[src/rtl/sram_boot_sequencer.sv]
// Boot-time SRAM owner: unpacks host ROM words into timed byte writes, then hands the port to the core.
// Optional BOOT_RELOAD_EN adds host_reload_i to re-enter the load sequence from the done state.
module sram_boot_sequencer #(
  parameter int unsigned       ADDR_W    = 21,
  parameter logic [ADDR_W-1:0] BASE_ADDR = '0,
  parameter int unsigned       ROM_BYTES = 65536,
  parameter int unsigned       WE_CYCLES = 2
) (
  input  logic              clk_i,
  input  logic              rst_i,
  input  logic [31:0]       host_bootdata_i,
  input  logic              host_bootdata_req_i,
  output logic              host_bootdata_ack_o,
  output logic              host_rom_initialised_o,
  output logic              cpu_hold_o,
`ifdef BOOT_RELOAD_EN
  input  logic              host_reload_i,
`endif
  input  logic [ADDR_W-1:0] cpu_addr_i,
  input  logic [7:0]        cpu_dout_i,
  input  logic              cpu_we_n_i,
  output logic [ADDR_W-1:0] sram_addr_o,
  output logic [7:0]        sram_dout_o,
  output logic              sram_oe_o,
  output logic              sram_we_n_o
);

  localparam int unsigned       WeCntW  = (WE_CYCLES > 1) ? $clog2(WE_CYCLES) : 1;
  localparam logic [WeCntW-1:0] WeLast  = WeCntW'(WE_CYCLES - 1);
  localparam logic [ADDR_W-1:0] LastCnt = ADDR_W'(ROM_BYTES - 1);

  typedef enum logic [2:0] {StWait, StSetup, StWe, StHold, StDone} state_e;

  state_e              state_q;
  logic [31:0]         word_q;
  logic [1:0]          lane_q;
  logic [ADDR_W-1:0]   byte_cnt_q;
  logic [WeCntW-1:0]   we_cnt_q;
  logic                ack_q;
  logic                init_q;
  logic                hold_q;
  logic [ADDR_W-1:0]   ld_addr_q;
  logic [7:0]          ld_dout_q;
  logic                ld_oe_q;
  logic                ld_we_n_q;

  // Lane 0 is the most significant byte.
  function automatic logic [7:0] lane_byte(input logic [31:0] w, input logic [1:0] l);
    logic [7:0] b;
    case (l)
      2'd0:    b = w[31:24];
      2'd1:    b = w[23:16];
      2'd2:    b = w[15:8];
      default: b = w[7:0];
    endcase
    return b;
  endfunction

  always_ff @(posedge clk_i or posedge rst_i) begin
    if (rst_i) begin
      state_q    <= StWait;
      word_q     <= '0;
      lane_q     <= '0;
      byte_cnt_q <= '0;
      we_cnt_q   <= '0;
      ack_q      <= 1'b0;
      init_q     <= 1'b0;
      hold_q     <= 1'b1;
      ld_addr_q  <= BASE_ADDR;
      ld_dout_q  <= '0;
      ld_oe_q    <= 1'b0;
      ld_we_n_q  <= 1'b1;
    end else begin
      ack_q <= 1'b0;
      unique case (state_q)
        StWait: begin
          if (host_bootdata_req_i) begin
            word_q    <= host_bootdata_i;
            lane_q    <= 2'd0;
            ack_q     <= 1'b1;
            ld_addr_q <= BASE_ADDR + byte_cnt_q;
            ld_dout_q <= lane_byte(host_bootdata_i, 2'd0);
            ld_oe_q   <= 1'b1;
            ld_we_n_q <= 1'b1;
            state_q   <= StSetup;
          end
        end
        StSetup: begin
          ld_we_n_q <= 1'b0;
          we_cnt_q  <= '0;
          state_q   <= StWe;
        end
        StWe: begin
          if (we_cnt_q == WeLast) begin
            ld_we_n_q <= 1'b1;
            state_q   <= StHold;
          end else begin
            we_cnt_q <= we_cnt_q + 1'b1;
          end
        end
        StHold: begin
          byte_cnt_q <= byte_cnt_q + 1'b1;
          if (lane_q != 2'd3) begin
            lane_q    <= lane_q + 2'd1;
            ld_addr_q <= BASE_ADDR + byte_cnt_q + 1'b1;
            ld_dout_q <= lane_byte(word_q, lane_q + 2'd1);
            state_q   <= StSetup;
          end else if (byte_cnt_q == LastCnt) begin
            init_q  <= 1'b1;
            hold_q  <= 1'b0;
            state_q <= StDone;
          end else begin
            // Stop driving the data bus while waiting for the next host word.
            ld_oe_q <= 1'b0;
            state_q <= StWait;
          end
        end
        StDone: begin
`ifdef BOOT_RELOAD_EN
          if (host_reload_i) begin
            init_q     <= 1'b0;
            hold_q     <= 1'b1;
            byte_cnt_q <= '0;
            lane_q     <= '0;
            ld_addr_q  <= BASE_ADDR;
            ld_oe_q    <= 1'b0;
            ld_we_n_q  <= 1'b1;
            state_q    <= StWait;
          end
`endif
        end
        default: state_q <= StWait;
      endcase
    end
  end

  assign host_bootdata_ack_o    = ack_q;
  assign host_rom_initialised_o = init_q;
  assign cpu_hold_o             = hold_q;

  // The core only reaches the SRAM once loading is complete.
  always_comb begin
    sram_addr_o = ld_addr_q;
    sram_dout_o = ld_dout_q;
    sram_oe_o   = ld_oe_q;
    sram_we_n_o = ld_we_n_q;
    if (state_q == StDone) begin
      sram_addr_o = cpu_addr_i;
      sram_dout_o = cpu_dout_i;
      sram_oe_o   = ~cpu_we_n_i;
      sram_we_n_o = cpu_we_n_i;
    end
  end

endmodule

[config.mk]
export PLATFORM = ihp-sg13g2
export DESIGN_NAME = sram_boot_sequencer
export DESIGN_NICKNAME = d
export VERILOG_FILES = /design/src/rtl/sram_boot_sequencer.sv
export SDC_FILE = /design/constraint.sdc
export NUM_CORES = 1
export LEC_CHECK = 0
export BUFFER_PORTS_ARGS = -buffer_cell sg13g2_buf_2
export CORE_UTILIZATION = 45
export DETAILED_ROUTE_END_ITERATION = 10
export PLACE_DENSITY = 0.69
export SLEW_MARGIN = 20
export SYNTH_ARGS = -nofsm -noshare
export SYNTH_HDL_FRONTEND = slang
export SYNTH_SLANG_ARGS = --single-unit
[constraint.sdc]
create_clock -name clk_i -period 2.6 [get_ports clk_i]
set_clock_uncertainty 0.15 [all_clocks]
set_input_delay 0.13 -clock clk_i [delete_from_list [all_inputs] [get_ports clk_i]]
set_output_delay 0.13 -clock clk_i [all_outputs]
set_load 0.005 [all_outputs]
==> results of run 1 <==
[cells in the final DEF, fill, tap and decap left out, drive strengths merged]
| cell | count |
|---|---|
| a21o | 1 |
| a21oi | 12 |
| and2 | 4 |
| and3 | 1 |
| and4 | 6 |
| buf | 156 |
| dfrbpq | 93 |
| dlygate4sd3 | 34 |
| inv | 10 |
| mux2 | 82 |
| mux4 | 8 |
| nand2 | 20 |
| nand2b | 3 |
| nand3 | 12 |
| nand3b | 2 |
| nand4 | 7 |
| nor2 | 6 |
| nor2b | 10 |
| nor3 | 2 |
| nor4 | 1 |
| o21ai | 15 |
| xnor2 | 19 |
| xor2 | 3 |
[what timing repair did]
action,CTS,global route
endpoints found under the hold margin,42,0
hold buffers,34,0
setup buffers,0,0
[per-stage QoR]
stage,hold WS (ns),std cells
6_report,0.06999,507
5_1_grt,0.09492,507
4_1_cts,0.06859,507
3_5_place_dp,0.1255,453
3_3_place_gp,0.1243,453
2_1_floorplan,0.1091,333
[logic make-up (layout without fill, tap and decap cells)]
logic type                Yosys count  after routing  synth area share (%)
AOI/OAI and AO/OA                  28             28                 3.285
xor gates and xnor gates           22             22                 4.071
buffers and inverters              26            200                 2.915
DFF                                93             93                 58.08
muxes                              90             90                 22.85
and+or+nand+nor                    74             74                 8.790
[registers in the layout, indices dropped and copies added (netlist names)]
signal,cells
word_q,32
byte_cnt_q,21
ld_addr_q,21
ld_dout_q,8
state_q,3
lane_q,2
cpu_hold_o,1
host_bootdata_ack_o,1
host_rom_initialised_o,1
ld_oe_q,1
ld_we_n_q,1
we_cnt_q,1
[worst max path at each step]
stage / endpoint / cells past startpoint / from
final: sram_addr_o[10] / 7 / state_q[0]
after global routing: sram_addr_o[18] / 7 / state_q[0]
after CTS: sram_addr_o[10] / 7 / state_q[0]
after detailed placement: sram_addr_o[10] / 7 / state_q[0]
after global placement: sram_addr_o[18] / 7 / state_q[0]
after floorplan: byte_cnt_q[0] / 1 / rst_i
[Yosys cell counts]
cell and n:
dfrbpq_1 93, mux2_1 82, nand2_1 20, xnor2_1 19
o21ai_1 15, a21oi_1 12, nand3_1 12, buf_1 10
nor2b_1 10, mux4_1 8, nand4_1 7, and4_1 6
buf_2 6, inv_1 6, nor2_1 6, and2_1 4
nand2b_1 3, xor2_1 3, buf_8 2, nand3b_1 2
a21o_1 1, and3_1 1, buf_4 1, inv_2 1
nor3_1 1, nor3_2 1, nor4_1 1
[power groups by stage]
stage,clock network [W],logic (W),registers (W)
2_1_floorplan,0,0.000924,0.00269
3_3_place_gp,0,0.00111,0.00276
3_5_place_dp,0,0.00114,0.00277
4_1_cts,0.000821,0.00119,0.00275
5_1_grt,0.000872,0.00128,0.00278
6_report,0.000807,0.00118,0.00274
[layout make-up]
cell class / instances / area, µm² / share of cell area (%)
clock buffer: 17 / 391.9 / 3.997
inverter: 7 / 39.92 / 0.4071
multi-input combinational: 214 / 3059 / 31.20
clock inverter: 3 / 16.33 / 0.1665
sequential: 93 / 4556 / 46.47
timing repair buffer: 173 / 1742 / 17.76
[routing by layer]
layer / share of wire (%) / up-vias
Metal1: - / 1611
Metal2: 55 / 1328
Metal3: 42 / 55
Metal4: 2.6 / 0
Metal5: 0 / -
[critical path: cells and delay by family (launching register included)]
kind | cells | cell delay [ns]
buf+inv | 5 | 0.83
mux | 1 | 0.21
flops | 1 | 0.19
simple gates | 1 | 0.16
==> impl_metrics.ini, run 1 <==
[logic_synthesis]
syn_inst = 333
syn_area_per_cell_um2 = 23.55
synth_warnings = 1
ys_types = 27
synth_seq_cells = 93
yosys-top-cells-area = dfrbpq_1, mux2_1, mux4_1
synth_nets = 398
synth_top_area_cell = dfrbpq_1
synth.top_cell.area_share_pct = 58.08
synth-seq-area-share_pct = 58.08
netlist_area_um2 = 7844

[global_route]
antenna_found_initial = 0
grt_pass1_vias = 3338
grt_start_max_net_pins = 17
grtUsagemetal2_pct = 17.52
track_usage_pct = 6.819
grt.busiest_layer = Metal2
grt_remaining_overflow = 0
gr-usage-metal3_pct = 10.57
grt_pass1_wl_mm = 21.96
metal4_usage_pct = 0

[placement]
dpl_cell_area_um2 = 8842
post-dp-hpwl_mm = 10.65
gp_congestion = 0.5251
port_buffers = 98
pre_cts_slack_ns = 0.9303

[sta]
fmax_ghz = 0.5002
drv_fanout = 1
finalSetupViolations = 0
period_needed_ns = 1.999
hold_viol = 0
rsz0062_at_grt = false
relSlewSlack_pct = 88.18
totalNegativeSetupSlack_ns = 0
worstMarginPinSlew_ns = 0.2965
final.setup.worst_slack_ns = 0.6009
slew_viol_final = 0
finalCritPeriodShare_pct = 76.89

[finish]
finalNetCount = 571
area_delta_synth_final_pct = 25.01
num_antenna_cells = 0
final_area_um2 = 9805
fillCellCount = 830
drive_gt1_share_pct = 23.08
postLayoutCoreUtil_pct = 58.01

[cts]
clkTransAtPathRegs_ns = 0.04
clockBufferDepth = 2
cts_tree = done
cts_buffers = 17
clkLatencyLatePin_ns = 0.33
ctsResizeCount = 0
clock-sinks = 93
htree_levels = 4
clockRootBuffer = buf_4

[critical_path]
path_class = reg2out
crit_chain = buf_1 -> nor3_1 -> buf_1 -> buf_1 -> buf_1 -> mux2_1 -> buf_2
required_ns = 2.32
cp_max_fo = 8
end_kind = output port
cp_data_arrival_time_ns = 1.72
crit_slowest_cell = buf_1
max_stage_delay_ns = 0.25
setup.worst_path.start_class = flop
worstRegToRegCells = 7
path_common_cell = buf_1
r2r-end = ld_addr_q[18]
r2r-start = state_q[0]
reg2reg_slack_ns = 0.93

[power_and_ir_drop]
p_sw_w = 0.0009673
pwr-share-comb_pct = 24.9
pwr-share-clk_pct = 17.1
peakVddDrop_mv = 6.250
intPower_w = 0.003757
p_sw_share_pct = 20.47
total_power_w = 0.004725
seq_power_share_pct = 58.0
p_per_area_nw_per_um2 = 481.9
leakage_nw = 522.1

[detailed_routing]
via_per_inst = 5.905
num_vias = 2994
wl_metal2_mm = 7.489
drt-initial-drc-count = 123
dr.pass1.iters = 4
route.metal3.wl_mm = 5.752
wl_metal4_um = 355
drt-total-wl_mm = 13.60
ant_nets = 0
drc = 0
wl_per_cell_um = 26.82

[die]
start_util_pct = 46.40
die_width_um = 167.0
dieHeight_um = 167.0
die_area_um2 = 27900
pin_count = 99
core_um2 = 16900
taps = 0
rows = 34

[flow_run]
cap_violations = 0

[worst_hold_path]
min-delay-path-class = in2async

[status]
violations = fanout limit
status = finished, violations left
(Power assumes the default switching activity.)
==> run 2, diff against run 1 <==
clock period = 1.9 ns   (was 2.6 ns; I/O delays follow)
==> run 2 against run 1 <==
The flow still finishes with violations (fanout limit); global-route usage barely moved; design area grew 0.94%; die area unchanged; cell count increased by 0.99%; first-iteration DRC count is 8.1% lower; worst hold slack improved by 0.070 ns; routed wire length is 0.80% higher; utilization grew 0.55 points.
==> impl_metrics.ini, run 2 (synthesized netlist as in run 1, its figures left out) <==
[status]
violations = fanout limit
status = finished, violations left

[cts]
clockBufferDepth = 2
clockRootBuffer = buf_4
htree_levels = 4
clkLatencyLatePin_ns = 0.33
clkTransAtPathRegs_ns = 0.03
cts_buffers = 17
clock-sinks = 93
cts_tree = done

[sta]
slew_viol_final = 0
totalNegativeSetupSlack_ns = 0
hold_viol = 0
finalSetupViolations = 0
relSlewSlack_pct = 85.88
final.setup.worst_slack_ns = 0.2521
fmax_ghz = 0.6068
worstMarginPinSlew_ns = 0.3540
rsz0062_at_grt = false
drv_fanout = 1
period_needed_ns = 1.648
finalCritPeriodShare_pct = 86.73

[detailed_routing]
via_per_inst = 5.799
wl_per_cell_um = 26.77
dr.pass1.iters = 4
drc = 0
drt-total-wl_mm = 13.71
drt-initial-drc-count = 113
ant_nets = 0
num_vias = 2969

[finish]
fillCellCount = 843
drive_gt1_share_pct = 24.22
final_common_cell = buf_2
regMostFlops = word_q
postLayoutCoreUtil_pct = 58.56
largest_register_ffs = 32
reg.largest.list = word_q (32), byte_cnt_q (21), ld_addr_q (21)
final_area_um2 = 9898
mostFrequentLayoutCells = buf_2, dfrbpq_1, mux2_1
area_delta_synth_final_pct = 26.19
finalNetCount = 576
num_antenna_cells = 0

[placement]
post-dp-hpwl_mm = 10.63
dpl_cell_area_um2 = 8871
pre_cts_slack_ns = 0.1049
port_buffers = 98
gp_congestion = 0.5299

[die]
core_um2 = 16900
dieHeight_um = 167.0
die_area_um2 = 27900
rows = 34
start_util_pct = 46.40
pin_count = 99
taps = 0
die_width_um = 167.0

[critical_path]
cp_max_fo = 8
path_class = reg2reg
end_kind = flop
cp_data_arrival_time_ns = 1.71
setup.worst_path.start_class = flop
required_ns = 1.96

[global_route]
grt_pass1_wl_mm = 21.79
grt_pass1_vias = 3317
antenna_found_initial = 0
grt_start_max_net_pins = 17
track_usage_pct = 6.833
grt_remaining_overflow = 0

[power_and_ir_drop]
total_power_w = 0.006479
leakage_nw = 515.4
p_per_area_nw_per_um2 = 654.6
peakVddDrop_mv = 7.306

[flow_run]
cap_violations = 0

[worst_hold_path]
min-delay-path-class = reg2reg
[run 2: cell types whose count changed in the layout (fill, tap and decap cells not counted), sizes merged]
cell         change
dlygate4sd3      +2
buf              +3
[run 2: metal layers]
| metal | share of wire [%] | GRT usage, % | wire (µm) | up-vias |
|---|---|---|---|---|
| Metal1 | - | - | - | 1624 |
| Metal2 | 55 | 17.52 | 7497 | 1309 |
| Metal3 | 43 | 10.61 | 5917 | 36 |
| Metal4 | 2.1 | 0.01636 | 291 | 0 |
| Metal5 | 0 | 0 | 0 | - |
[run 2: repair_timing]
action,in CTS,in global routing
gates resized for setup,1,0
hold endpoints to repair,44,0
setup buffers,0,1
pin swaps,0,1
gates cloned,0,0
setup endpoints to repair,31,23
hold buffers,36,0
[run 2: path summary, 6_finish.rpt]
check	start	endpoint	slack [ns]	cells after the start
worst max-delay path	state_q[0]	word_q[26]	0.25	6
worst min-delay path	host_rom_initialised_o	host_rom_initialised_o	0.14	1
worst max register to register	state_q[0]	word_q[26]	0.25	6
worst min register to register	host_rom_initialised_o	host_rom_initialised_o	0.14	1
max in group asynchronous	rst_i	ld_dout_q[7]	0.84	5
min in group asynchronous	rst_i	word_q[7]	0.25	3
[run 2: final cells by class]
class	instances	area (µm²)	share of cell area [%]
Multi-Input combinational cell	214	3066	30.98
Inverter	7	41.73	0.4216
Clock buffer	17	391.9	3.960
Sequential cell	93	4556	46.03
Clock inverter	3	16.33	0.1650
Timing Repair Buffer	178	1825	18.44
[run 2: where the power goes]
part / internal, W / switching (W)
clock network: 0.000639 / 0.000456
logic: 0.00104 / 0.000591
registers: 0.00349 / 0.000259
total: 0.00517 / 0.00131
[run 2: per-stage QoR]
| stage | hold WS (ns) | std cells |
|---|---|---|
| 6_report | 0.1404 | 512 |
| 5_1_grt | 0.1368 | 512 |
| 4_1_cts | 0.1463 | 511 |
| 3_5_place_dp | 0.1355 | 455 |
| 3_3_place_gp | 0.1256 | 455 |
| 2_1_floorplan | 0.07413 | 333 |
[run 2: critical path, stage by stage (launching register included)]
cell      delay, ns
dfrbpq_1       0.25
buf_1          0.14
nand3b_1       0.11
buf_1          0.19
buf_1          0.23
buf_1          0.25
mux2_1         0.21
==> run 3, diff against run 2 <==
ABC_AREA = 1   (was not set)
==> run 3 against run 2 <==
The run still ends with fanout limit unresolved; routed wire length grew 8.4%; clock-buffer cell count unchanged; cell count up 17%; power decreased by 1.5%; fmax decreased by 5.3%; setup slack lost 0.091 ns; utilization down 0.24 points; sequential share of layout area is essentially flat; via count is 19% higher; worst hold slack improved by 0.0051 ns; critical path type is now reg2out; critical endpoint is now sram_addr_o[11]; largest power group unchanged; highest routed layer is now Metal5.
==> impl_metrics.ini, run 3 <==
[logic_synthesis]
synth_top_area_cell = dfrbpq_1
yosys-top-cells-area = dfrbpq_1, mux2_1, nand2_1
syn_area_per_cell_um2 = 18.56
synth-seq-area-share_pct = 57.63
netlist_area_um2 = 7907
synth.most_common_cell = dfrbpq_1
ys.flop_type = dfrbpq_1
ys_types = 24
synth_warnings = 1
synth_common_cells = dfrbpq_1, nand2_1, mux2_1
synth_nets = 491
synth.top_cell.area_share_pct = 57.63
syn_inst = 426
synth_seq_cells = 93

[finish]
final_area_um2 = 9892
area_delta_synth_final_pct = 25.10
regMostFlops = word_q
drive_gt1_share_pct = 20.53
layoutNonFillerInstCount = 599
mostFrequentLayoutCells = buf_2, dfrbpq_1, nand2_1
num_antenna_cells = 0
postLayoutCoreUtil_pct = 58.31
final_common_cell = buf_2
finalNetCount = 663
reg.largest.list = word_q (32), byte_cnt_q (21), ld_addr_q (21)
largest_register_ffs = 32

[power_and_ir_drop]
seq_power_share_pct = 58.9
peakVddDrop_mv = 6.453
leakage_nw = 515.0
pwr-share-clk_pct = 17.3
p_sw_share_pct = 22.25
p_sw_w = 0.001420
total_power_w = 0.006380
p_per_area_nw_per_um2 = 645.0
pwr-share-comb_pct = 23.9
intPower_w = 0.004960

[cts]
clockRootBuffer = buf_4
clkLatencyLatePin_ns = 0.34
cts_tree = done
cts_buffers = 17
clock-sinks = 93
clockBufferDepth = 2
cts_setup_buffers = 0
clkTransAtPathRegs_ns = 0.04
htree_levels = 4

[global_route]
grt_pass1_wl_mm = 23.52
gr-usage-metal3_pct = 11.02
grt_pass1_vias = 3657
grt.busiest_layer = Metal2
grt_start_max_net_pins = 17
grt_remaining_overflow = 0
metal4_usage_pct = 0
antenna_found_initial = 0
track_usage_pct = 7.361
grtUsagemetal2_pct = 19.41

[placement]
post-dp-hpwl_mm = 11.52
dpl_cell_area_um2 = 8929
dp.cells = 545
port_buffers = 98
gp_congestion = 0.5217

[critical_path]
reg2reg_slack_ns = 0.26
cp_max_fo = 7
path_class = reg2out
end_kind = output port
crit_path_end = sram_addr_o[11]
worstRegToRegCells = 9
r2r-start = state_q[0]
setup.worst_path.start_class = flop
startpoint = state_q[2]
r2r-end = ld_dout_q[2]
cp_data_arrival_time_ns = 1.49
required_ns = 1.65

[status]
violations = fanout limit
status = finished, violations left

[die]
die_area_um2 = 28070
pin_count = 99
dieHeight_um = 167.6
core_um2 = 16960
start_util_pct = 46.61
die_width_um = 167.6
taps = 0
rows = 34

[sta]
slew_viol_final = 0
relSlewSlack_pct = 83.56
hold_viol = 0
period_needed_ns = 1.739
finalCritPeriodShare_pct = 91.54
drv_fanout = 1
finalSetupViolations = 0
rsz0062_at_grt = false
totalNegativeSetupSlack_ns = 0
worstMarginPinSlew_ns = 0.4121
fmax_ghz = 0.5750

[detailed_routing]
num_vias = 3519
drt-initial-drc-count = 245
dr.pass1.iters = 4
wl_per_cell_um = 24.81
via_per_inst = 5.875
ant_nets = 0
drc = 0
drt-total-wl_mm = 14.86

[worst_hold_path]
min-delay-path-class = reg2reg

[flow_run]
cap_violations = 0
## run 3: changes by cell type after synthesis, moves of 10 or more
cell | before | now
a22oi_1 | 0 | 25
inv_1 | 6 | 43
mux2_1 | 82 | 55
nand2_1 | 20 | 64
nor2_1 | 6 | 16
xnor2_1 | 19 | 7
## run 3: worst min-delay path by stage
stage          depth (start not counted)  slack (ns)                    from                endpoint
2_1_floorplan                          1        0.08      host_bootdata_i[0]               word_q[0]
3_3_place_gp                           1        0.12  host_rom_initialised_o  host_rom_initialised_o
3_5_place_dp                           2        0.14     host_bootdata_i[18]              word_q[18]
4_1_cts                                3        0.14      host_bootdata_i[1]               word_q[1]
5_1_grt                                3        0.13      host_bootdata_i[4]               word_q[4]
6_report                               2        0.15           byte_cnt_q[3]           byte_cnt_q[3]
## run 3: routing by layer
| layer | part of all wire, % | wire (µm) |
|---|---|---|
| Metal5 | 0.047 | 7 |
| Metal4 | 2.5 | 366 |
| Metal3 | 43 | 6405 |
| Metal2 | 54 | 8084 |
## run 3: stage by stage
| stage | setup WS, ns | hold slack [ns] |
|---|---|---|
| 2_1_floorplan | 0.6351 | 0.07628 |
| 3_3_place_gp | 0.4210 | 0.1249 |
| 3_5_place_dp | 0.2994 | 0.1376 |
| 4_1_cts | 0.1520 | 0.1440 |
| 5_1_grt | 0.01805 | 0.1304 |
| 6_report | 0.1608 | 0.1455 |
## run 3: cell families (layout without fill, tap and decap cells)
group	after synthesis	in the layout	share of synthesized area, %
compound gates	76	76	9.741
flops	93	93	57.63
buf+inv	66	239	5.370
simple gates	127	127	12.99
xor+xnor	9	9	1.652
mux	55	55	12.62
## run 3: layout make-up
type,count,area [µm²]
Clock inverter,3,16.33
Fill cell,868,7073
Timing Repair Buffer,174,1751
Clock buffer,17,391.9
Sequential cell,93,4556
Multi-Input combinational cell,267,2927
Inverter,45,250.4
## run 3: power groups by stage
stage / sequential [W] / combinational (W) / clock [W]
floorplan: 0.00370 / 0.00107 / 0
global placement: 0.00378 / 0.00144 / 0
detailed placement: 0.00379 / 0.00147 / 0
CTS: 0.00377 / 0.00152 / 0.00112
global route: 0.00381 / 0.00169 / 0.00120
finish: 0.00376 / 0.00152 / 0.00110
## run 3: what timing repair did
action,4_1_cts,5_1_grt
hold endpoints to repair,46,0
hold buffers,34,0
gates resized for setup,0,0
## run 3: worst max-delay path, stage by stage, from the launching register on
cell and delay, ns:
dfrbpq_1 0.21, inv_2 0.04, nor3_1 0.12, buf_1 0.20, buf_1 0.19, buf_1 0.16, nand2_1 0.08, o21ai_1 0.05
buf_2 0.11
